File: src/rtl/baby_beat_sequencer.sv
// baby_beat_sequencer: four-beat timing chain (SCAN1, ACTION1, SCAN2, ACTION2).
// Each beat is DIGITS dash periods of digit phase followed by BLACKOUT dash
// periods of blackout. Handles run/stop, stop-instruction halting and, when
// BABY_BEAT_SEQ_SINGLE_STEP_EN is defined, single-instruction stepping.
// All outputs come straight from registers or a decode of the state register.

module baby_beat_sequencer #(
   parameter int DIGITS   = 32,
   parameter int BLACKOUT = 4
) (
   input  logic                        clk,
   input  logic                        reset,
   input  logic                        dash_en,
   input  logic                        run,
   input  logic                        halt_req,
   input  logic                        step,
   output logic [1:0]                  stage,
   output logic [$clog2(DIGITS)-1:0]   digit,
   output logic                        blackout,
   output logic                        beat_start,
   output logic                        beat_end,
   output logic                        running,
   output logic                        halted
);

   localparam int DW = $clog2(DIGITS);
   localparam int BW = (BLACKOUT > 1) ? $clog2(BLACKOUT) : 1;
   localparam logic [DW-1:0] DIGIT_LAST = DW'(DIGITS - 1);
   localparam logic [BW-1:0] BO_LAST    = BW'(BLACKOUT - 1);
   localparam logic [1:0]    STAGE_ACTION2 = 2'd3;

   typedef enum logic [1:0] {
      ST_IDLE     = 2'd0,
      ST_DIGIT    = 2'd1,
      ST_BLACKOUT = 2'd2
   } state_t;

   state_t          r_state, w_state_nx;
   logic [1:0]      r_stage, w_stage_nx;
   logic [DW-1:0]   r_digit, w_digit_nx;
   logic [BW-1:0]   r_bo_cnt, w_bo_cnt_nx;
   logic            r_beat_start, w_beat_start_nx;
   logic            r_beat_end, w_beat_end_nx;
   logic            r_halted, w_halted_nx;
   logic            r_halt_latch, w_halt_latch_nx;
   logic            r_run_low_seen, w_run_low_seen_nx;
   logic            r_step_armed, w_step_armed_nx;
   logic            r_step_mode, w_step_mode_nx;
   logic            w_stop;

`ifndef BABY_BEAT_SEQ_SINGLE_STEP_EN
   // Without the step feature the step input has no function.
   logic w_unused_step;
   assign w_unused_step = step;
`endif

   // Instruction-boundary stop decision: run off, halt pending, or a step done.
   assign w_stop = !run || r_halt_latch || halt_req || r_step_mode;

   // Next-state and next-output logic for the beat sequencer.
   always_comb begin
      // NOTE: every variable gets a default before the case so no latch is inferred.
      w_state_nx        = r_state;
      w_stage_nx        = r_stage;
      w_digit_nx        = r_digit;
      w_bo_cnt_nx       = r_bo_cnt;
      w_beat_start_nx   = 1'b0;
      w_beat_end_nx     = 1'b0;
      w_halted_nx       = r_halted;
      w_halt_latch_nx   = r_halt_latch;
      w_run_low_seen_nx = r_run_low_seen;
      w_step_armed_nx   = r_step_armed;
      w_step_mode_nx    = r_step_mode;

      case (r_state)
         ST_IDLE: begin
            if (r_halted) begin
               // Restart after a halt needs run seen low, then high again.
               if (!run) begin
                  w_run_low_seen_nx = 1'b1;
               end else if (r_run_low_seen) begin
                  w_halted_nx       = 1'b0;
                  w_run_low_seen_nx = 1'b0;
               end
            end else if (dash_en && (run || r_step_armed)) begin
               w_state_nx      = ST_DIGIT;
               w_stage_nx      = 2'd0;
               w_digit_nx      = '0;
               w_bo_cnt_nx     = '0;
               w_beat_start_nx = 1'b1;
               // run high at start wins over a pending step: normal run.
               w_step_mode_nx  = !run;
               w_step_armed_nx = 1'b0;
            end
`ifdef BABY_BEAT_SEQ_SINGLE_STEP_EN
            else if (step && !run) begin
               w_step_armed_nx = 1'b1;
            end
`endif
         end

         ST_DIGIT: begin
            if (halt_req) w_halt_latch_nx = 1'b1;
            if (dash_en) begin
               if (r_digit == DIGIT_LAST) begin
                  w_state_nx  = ST_BLACKOUT;
                  w_bo_cnt_nx = '0;
               end else begin
                  w_digit_nx = r_digit + DW'(1);
               end
            end
         end

         ST_BLACKOUT: begin
            if (halt_req) w_halt_latch_nx = 1'b1;
            if (dash_en) begin
               if (r_bo_cnt == BO_LAST) begin
                  w_beat_end_nx = 1'b1;
                  w_digit_nx    = '0;
                  w_bo_cnt_nx   = '0;
                  if (r_stage == STAGE_ACTION2 && w_stop) begin
                     w_state_nx        = ST_IDLE;
                     w_stage_nx        = 2'd0;
                     w_halted_nx       = r_halt_latch || halt_req;
                     w_halt_latch_nx   = 1'b0;
                     w_step_mode_nx    = 1'b0;
                     w_run_low_seen_nx = 1'b0;
                  end else begin
                     w_state_nx      = ST_DIGIT;
                     w_stage_nx      = r_stage + 2'd1;
                     w_beat_start_nx = 1'b1;
                  end
               end else begin
                  w_bo_cnt_nx = r_bo_cnt + BW'(1);
               end
            end
         end

         default: begin
            w_state_nx = ST_IDLE;
         end
      endcase
   end

   // State register with synchronous active-high reset.
   always_ff @(posedge clk) begin
      // NOTE: sequential state uses non-blocking assignments only.
      if (reset) begin
         r_state        <= ST_IDLE;
         r_stage        <= 2'd0;
         r_digit        <= '0;
         r_bo_cnt       <= '0;
         r_beat_start   <= 1'b0;
         r_beat_end     <= 1'b0;
         r_halted       <= 1'b0;
         r_halt_latch   <= 1'b0;
         r_run_low_seen <= 1'b0;
         r_step_armed   <= 1'b0;
         r_step_mode    <= 1'b0;
      end else begin
         r_state        <= w_state_nx;
         r_stage        <= w_stage_nx;
         r_digit        <= w_digit_nx;
         r_bo_cnt       <= w_bo_cnt_nx;
         r_beat_start   <= w_beat_start_nx;
         r_beat_end     <= w_beat_end_nx;
         r_halted       <= w_halted_nx;
         r_halt_latch   <= w_halt_latch_nx;
         r_run_low_seen <= w_run_low_seen_nx;
         r_step_armed   <= w_step_armed_nx;
         r_step_mode    <= w_step_mode_nx;
      end
   end

   assign stage      = r_stage;
   assign digit      = r_digit;
   assign blackout   = (r_state == ST_BLACKOUT);
   assign running    = (r_state != ST_IDLE);
   assign beat_start = r_beat_start;
   assign beat_end   = r_beat_end;
   assign halted     = r_halted;

endmodule

File: config.mk
export PLATFORM = asap7
export DESIGN_NAME = baby_beat_sequencer
export DESIGN_NICKNAME = d
export VERILOG_FILES = /design/src/rtl/baby_beat_sequencer.sv
export SDC_FILE = /design/constraint.sdc
export NUM_CORES = 1
export LEC_CHECK = 0
export ABC_CLOCK_PERIOD_IN_PS = 410
export BUFFER_PORTS_ARGS = -buffer_cell BUFx2_ASAP7_75t_R
export CELL_PAD_IN_SITES_DETAIL_PLACEMENT = 2
export CELL_PAD_IN_SITES_GLOBAL_PLACEMENT = 2
export CORE_UTILIZATION = 32
export CORNER = WC
export DETAILED_ROUTE_END_ITERATION = 8
export PLACE_DENSITY_LB_ADDON = 0.1
export SYNTH_ARGS = -nofsm -noshare
export SYNTH_HDL_FRONTEND = slang
export SYNTH_SLANG_ARGS = --single-unit
File: constraint.sdc
# times in ps, capacitances in fF
create_clock -name clk -period 410 [get_ports clk]
set_clock_uncertainty 15 [all_clocks]
set_input_delay 82 -clock clk [delete_from_list [all_inputs] [get_ports clk]]
set_output_delay 82 -clock clk [all_outputs]
set_load 2 [all_outputs]
; Yosys cells after proc, flatten, opt, wreduce, memory -nomap -nowiden
; Index checks and enable logic that the tools add are counted.
[word_totals]
output_inout_bits = 12
register_bits = 17
word_cells = 103
[op_classes]
n_addsub = 3
bitwise = 2
eq_ne = 14
n_mux = 54
n_reduce_logical = 20
[op_table]
columns = op, count
row1 = 2-bit 2-to-1 mux, 15
row2 = 5-bit 2-to-1 mux, 6
row3 = 1-bit 2-to-1 mux, 24
row4 = 6-bit AND reduction, 3
row5 = 5-bit one-hot mux with 3 select lines, 1
row6 = 2-bit != test (second input constant), 7
row7 = 2-bit one-hot mux with 3 select lines, 2
row8 = 1-bit one-hot mux with 2 select lines, 5
row9 = 5-bit AND reduction, 2
row10 = 7-bit AND reduction, 1
row11 = 2-bit equality test (second input constant), 3
row12 = 2-bit nonzero test, 3
row13 = 5-bit by 1-bit adder with 5-bit output (second input constant), 1
row14 = 5-bit equality test (second input constant), 1
row15 = 2-bit by 1-bit adder with 2-bit output (second input constant), 2
row16 = 1-bit logical OR, 4
row17 = 2-bit by 1-bit != test with 1-bit output (second input constant), 2
row18 = 2-bit one-hot mux with 2 select lines, 1
row19 = 4-bit AND reduction, 1
row20 = 3-bit nonzero test, 1
row21 = 3-bit OR reduction, 1
row22 = 2-bit by 1-bit equality test with 1-bit output (second input constant), 1
row23 = 1-bit logical AND, 2
row24 = 2-bit logical NOT, 1
row25 = other kinds (2), 3

; Logic depth before layout (Yosys ltp)
; Gate-level depths: netlist of run 1.
[logic_depth]
ltp_word = 9
depth_mapped = 7
ltp_nobuf = 6

; Worst setup path before layout of run 1
; No wires, ideal clock.
[synth_timing]
path_kind = register to register
start = register r_state[0]
end = register r_digit[1], in the netlist digit[1]
path_stages_with_launch = 8
path_buffers = 2
setup_ps = 8.2
setup_slack_ps = 8.1
arrival_time_ps = 378.7
cell_sequence = DFFHQNx1 > INVx3 > OR5x1 > BUFx6f > AO21x2 > AO21x1 > AO32x1 > BUFx3
[synth_between]
elab_chain_cells = 3
word_cells_on_any_way = 12
cone_classes = 8 x eq/ne / 1 x mux / 3 x reduce/logical
[synth_lines]
columns = element, line
row1 = from (decl), 38  ; state_t r_state, w_state_nx;
row2 = from (signal assigned), 161  ; r_state <= w_state_nx;
row3 = "2-bit by 1-bit equality test with 1-bit output, or another cell as far along", 75  ; case (r_state)
row4 = "2-bit != test (no line), or another cell as far along", --
row5 = 7-bit AND reduction (no line), --
row6 = to (signal assigned), 163  ; r_digit <= w_digit_nx;
row7 = to (decl), 40  ; logic [DW-1:0] r_digit, w_digit_nx;
; Parallel ways exist; a longest one is shown, timed or not.
; A chain may end at the register's enable or synchronous reset.

; Final worst setup path of run 1
[layout_timing]
start = register r_state[0]
end = output port blackout
[layout_between]
elab_chain_cells = 1
[layout_lines]
columns = element, line
row1 = 2-bit equality test, 177  ; assign blackout = (r_state == ST_BLACKOUT);
row2 = to (decl), 19  ; output logic blackout,
; No other way between the ends.

==> results of run 1 <==
-- registers in the layout, indices dropped and copies added (netlist names) --
register and flops:
r_run_low_seen 1, beat_start 1, r_step_mode 1, r_bo_cnt 2, stage 2, digit 5, halted 1, r_state 2
r_halt_latch 1, beat_end 1
-- per-stage QoR --
| stage | worst slack (ps) | instance area [um2] | utilization, % |
|---|---|---|---|
| after global routing | 0.4433 | 18.01 | 39.21 |
| after detailed placement | 18.52 | 17.39 | 37.87 |
| after floorplan | 8.094 | 14.96 | - |
| final | 16.61 | 18.01 | 39.21 |
| after CTS | 1.204 | 17.96 | 39.11 |
| after global placement | 20.63 | 17.39 | 37.87 |
-- final timing paths --
kind	start	slack, ps	to
worst max-delay path	r_state[0]$_SDFFE_PP0P_	17	blackout
worst min-delay path	reset	15	stage[1]$_SDFFE_PP0P_
worst max register to register	r_state[0]$_SDFFE_PP0P_	23	digit[4]$_SDFFE_PP0P_
worst min register to register	r_step_mode$_SDFFE_PP0P_	82	r_step_mode$_SDFFE_PP0P_
-- power by group --
part / switching (uW) / total, uW / internal [uW]
clock: 13.6 / 27.5 / 13.9
sequential: 0.253 / 39.4 / 39.2
combinational: 6.57 / 11.8 / 5.05
-- kinds of logic (layout without fill, tap and decap cells) --
family,count (synthesis),after routing,share of synthesized area (%)
AO/OA/AOI/OAI,38,38,29.14
buffers and inverters,34,57,14.42
flip-flops,17,17,33.14
AND/OR/NAND/NOR,37,37,23.29
-- cell type report --
class                   count  area (um2)
inverters                  23       1.094
fillers                   307       27.92
flip-flops and latches     17       4.957
repair buffers             30       2.231
clock buffers               4      0.4228
multi-input cells          75       7.844
well taps                  50       1.458
-- metal layers --
layer	global-route usage [%]	part of all wire, %	wire length (um)
M6	0	0	0
M4	1.491	4.0	13
M3	10.80	47	150
M2	12.36	46	147
M5	1.618	2.8	9
M7	0	0	0
-- cells in the final DEF (no fill, tap or decap), types with 4 or more instances in the layout --
| cell | n |
|---|---|
| NAND2x1_ASAP7_75t_R | 8 |
| AND3x1_ASAP7_75t_R | 7 |
| OA211x2_ASAP7_75t_R | 5 |
| AO21x1_ASAP7_75t_R | 9 |
| NOR2x1_ASAP7_75t_R | 4 |
| INVx1_ASAP7_75t_R | 18 |
| AO32x1_ASAP7_75t_R | 6 |
| OR3x1_ASAP7_75t_R | 6 |
| DFFHQNx1_ASAP7_75t_R | 17 |
| BUFx2_ASAP7_75t_R | 32 |
| INVx2_ASAP7_75t_R | 4 |
| OA21x2_ASAP7_75t_R | 4 |
-- timing repair --
item / 4_1_cts / 5_1_grt
endpoints found under the setup margin: 1 / 1
setup buffers: 2 / 0
resized for setup: 0 / 2
-- worst max-delay path: cells and delay by family (launching register included) --
kind,cells,cell delay (ps)
flops,1,93
buf+inv,3,107
simple gates,1,27
==> impl_metrics.ini, run 1 <==
[status]
outcome = finished, final reports clean

[timing]
timing.final.crit_share_pct = 95.95
period_needed_ps = 393.4
final.hold.worst_slack_ps = 15.06
hold_viol = 0
report.final.setup_viol = 0
final_total_negative_setup_slack_ps = 0
tightestPinTransition_ps = 102.1
grt_setup_unrepaired = no
maxClockFrequency_mhz = 2542
max-slew-margin-rel_pct = 68.10
timing_max_transition_violations_final = 0

[clock_tree]
holdBufCountCts = 0
clk_transition_reported_paths_ps = 55
tritoncts = done
worst_skew_pair.late_latency_ps = 69
ctsHtreeMaxLevel = 1
cts_root_buffer = BUFx2_ASAP7_75t_R
cts_max_path_buffers = 2
tritoncts.num_buffers = 3
cts_num_sinks = 17

[global_routing]
grt_max_degree = 12
wire_length_of_the_first_global_routing_pass_um = 548
overflow = 0
globalRouteTotalUtil_pct = 5.442
via_count_of_the_first_global_routing_pass = 1184

[setup_path]
timing.critical_path.cells = BUFx4f -> NAND2x1 -> INVx2 -> BUFx2
worst_ep_required_time_ps = 313
critPathMaxStageDelay_ps = 93
cp.arrival_ps = 296
critPathMaxFanout = 11
endpoint_kind = primary output
cp_slowest_cell = DFFHQNx1_ASAP7_75t_R
critical_path.startpoint_type = flop
timing_worst_setup_path_type = flop to primary output
ff2ff_path_depth = 7

[yosys]
yosys_register_bits = 17
synth.cell_area_um2 = 14.96
synth_largest_area_cell = DFFHQNx1_ASAP7_75t_R
netlist_top_cells_area = DFFHQNx1_ASAP7_75t_R 33%, AO21x1_ASAP7_75t_R 5.3%, INVx1_ASAP7_75t_R 5.3%
yosysWarningCount = 1
syn-num-nets = 132
yosys.cell_count.top_type = INVx1_ASAP7_75t_R
post_synthesis_sequential_area_ratio_pct = 33.14
synthDominantCellAreaShare_pct = 33.14
synth_cells = 126
ys_async_sr_fraction_pct = 0
synthTopCellsByCount = 18 x INVx1_ASAP7_75t_R, 17 x DFFHQNx1_ASAP7_75t_R, 9 x AO21x1_ASAP7_75t_R, 8 x NAND2x1_ASAP7_75t_R, 7 x AND3x1_ASAP7_75t_R
yosys.cell_types.count = 31
synth_ff_type = DFFHQNx1_ASAP7_75t_R
syn-mean-instance-area_um2 = 0.1187

[floorplanning]
chipHeight_um = 8.837
design.core.area_um2 = 45.93
die_w_um = 8.837
boundaryPins = 18
die_area_um2 = 78.09
row_count = 25
starting_density_of_the_core_pct = 32.57

[place]
io_buffers = 16
place.detailed.instances = 193
globalplace.congestion = 0.4867
dp.final_hpwl_um = 255.1

[finish]
num-nets-final = 156
final_cells = 199
syn_to_final_growth_pct = 20.37
antenna-diode-count = 0
proportion_of_layout_cells_with_a_drive_suffix_above_1_pct = 38.26

[drt]
totalWireLength_um = 321
drtPass1Iterations = 2
drcViolationCount = 0
iteration_0_drc_count_of_the_detailed_router = 17
detail_route.vias_per_cell = 5.799
via_count = 1154
wl_per_cell_um = 1.613
final_antenna_net_count = 0

[power_and_ir_drop]
power_density_mw_per_mm2 = 4373
p_leak_uw = 0.2244
total_power_uw = 78.75
worst_ir_drop_vdd_v = 0.001154

[hold_path]
worst_hold_path_type = input pin to flop
worstHoldPathCells = 2

[job]
maxCapViolations = 0
Power figures use the tool's default switching activity.
==> run 2, diff against run 1 <==
--- a/constraint.sdc
+++ b/constraint.sdc
@@ -5,2 +5,2 @@
 set_output_delay 82 -clock clk [all_outputs]
-set_load 2 [all_outputs]
+set_load 10 [all_outputs]
==> impl_metrics.ini, run 2 (same netlist as run 1, synthesis figures left out) <==
[setup_path]
timing_worst_setup_path_type = flop to primary output
critPathMaxStageDelay_ps = 95
critPathMaxFanout = 11
cp.arrival_ps = 298
cp_slowest_cell = DFFHQNx1_ASAP7_75t_R
critical_path.startpoint_type = flop
worst_ep_required_time_ps = 313
timing.critical_path.cells = BUFx6f -> NAND2x1 -> INVx3 -> BUFx4f
endpoint_kind = primary output

[finish]
largest_register_ff_count = 5
fin_area_um2 = 18.33
num-nets-final = 159
multi_input_comb_area_um2 = 7.844
layout.area.seq_um2 = 4.957
final_cells = 202
syn_to_final_growth_pct = 22.52
fillerInstances = 314
proportion_of_layout_cells_with_a_drive_suffix_above_1_pct = 39.47
antenna-diode-count = 0
mostFrequentLayoutCell = BUFx2_ASAP7_75t_R
final_cell_mix = 34 x BUFx2_ASAP7_75t_R, 18 x INVx1_ASAP7_75t_R, 17 x DFFHQNx1_ASAP7_75t_R

[clock_tree]
tritoncts.num_buffers = 3
cts_num_sinks = 17
worst_skew_pair.late_latency_ps = 69
cts_root_buffer = BUFx2_ASAP7_75t_R
ctsHtreeMaxLevel = 1
holdBufCountCts = 0
clk_transition_reported_paths_ps = 55
cts_max_path_buffers = 2
tritoncts = done

[power_and_ir_drop]
clockPowerShare_pct = 34.0
power.share.combinational_pct = 16.8
internal_power_uw = 58.24
worst_ir_drop_vdd_v = 0.0009385
p_leak_uw = 0.2363
power_density_mw_per_mm2 = 4375
sw_frac_of_total_pct = 27.07
net-switching-power_uw = 21.71
part_of_the_power_in_registers_pct = 49.2

[drt]
drtPass1Iterations = 2
drcViolationCount = 0
totalWireLength_um = 339
wl_per_cell_um = 1.678
detail_route_m3_wl_um = 168
via_count = 1189
wl_m4_um = 11
final_antenna_net_count = 0
detail_route.vias_per_cell = 5.886
m2_wirelength_um = 152
iteration_0_drc_count_of_the_detailed_router = 29

[global_routing]
grt-busiest-layer = M2
global_route.usage.m3_pct = 11.41
via_count_of_the_first_global_routing_pass = 1182
wire_length_of_the_first_global_routing_pass_um = 545
fraction_of_m4_tracks_used_by_global_routing_pct = 1.438
overflow = 0
globalRouteTotalUtil_pct = 5.472
grt_max_degree = 12
globalRoutem2Util_pct = 12.10

[job]
maxCapViolations = 0

[timing]
report.final.setup_viol = 0
timing_max_transition_violations_final = 0
tightestPinTransition_ps = 98.87
hold_viol = 0
timing.final.crit_share_pct = 96.41
final.hold.worst_slack_ps = 16.17
period_needed_ps = 395.3
timing.final.ws_setup_ps = 14.73
final_total_negative_setup_slack_ps = 0
max-slew-margin-rel_pct = 69.10
maxClockFrequency_mhz = 2530

[place]
placement.cell_area_um2 = 17.41
post-place-ws_ps = 17.44
io_buffers = 16
place.detailed.instances = 193
dp.final_hpwl_um = 262.8
globalplace.congestion = 0.4874

[floorplanning]
boundaryPins = 18
die_w_um = 8.837
chipHeight_um = 8.837
starting_density_of_the_core_pct = 32.57
design.core.area_um2 = 45.93
die_area_um2 = 78.09
row_count = 25

[hold_path]
worst_hold_path_type = input pin to flop

[status]
outcome = finished, final reports clean
run 2: cell count changes in the layout (fill, tap and decap cells not counted), sizes merged:
| cell | before | now |
|---|---|---|
| BUF | 34 | 37 |
run 2: what timing repair did:
action,4_1_cts,5_1_grt
setup buffers,2,3
setup endpoints to repair,2,1
gates resized for setup,2,4
run 2: worst paths after layout:
| check | startpoint | endpoint | slack (ps) | cells past startpoint |
|---|---|---|---|---|
| worst max-delay path | r_state[0]$_SDFFE_PP0P_ | blackout | 15 | 4 |
| worst min-delay path | reset | stage[1]$_SDFFE_PP0P_ | 16 | 2 |
| worst max register to register | r_state[1]$_SDFFE_PP0P_ | digit[2]$_SDFFE_PP0P_ | 16 | 7 |
| worst min register to register | r_step_mode$_SDFFE_PP0P_ | r_step_mode$_SDFFE_PP0P_ | 80 | 2 |
run 2: layout make-up:
cell class                 count  share of cell area (%)
multi-input combinational     75                   42.80
tap                           50                   7.955
inverter                      23                   6.126
clock buffer                   4                   2.307
sequential                    17                   27.05
timing repair buffer          33                   13.76
run 2: power by group through the flow:
stage	Combinational [uW]	Clock, uW	Sequential [uW]
final	13.5	27.3	39.5
after global routing	14.2	28.7	39.5
after CTS	13.4	28.1	39.4
after detailed placement	13.0	0	41.2
after global placement	12.8	0	41.2
after floorplan	10.0	0	41.4
run 2: critical path: cells and delay by family (launching register included):
kind | cells | cell delay, ps
buffers and inverters | 3 | 106
and+or+nand+nor | 1 | 29
DFF | 1 | 95
run 2: per-layer routing:
metal  part of all wire (%)  vias up
M7                        0        -
M6                        0        0
M5                      2.1        0
M4                      3.2        9
M3                       50       27
M2                       45      667
M1                        -      486
run 2: stage by stage:
stage	power [uW]	util, %
floorplan	51.45	-
global placement	54.03	37.90
detailed placement	54.19	37.90
CTS	80.95	39.21
global route	82.44	39.90
finish	80.19	39.90
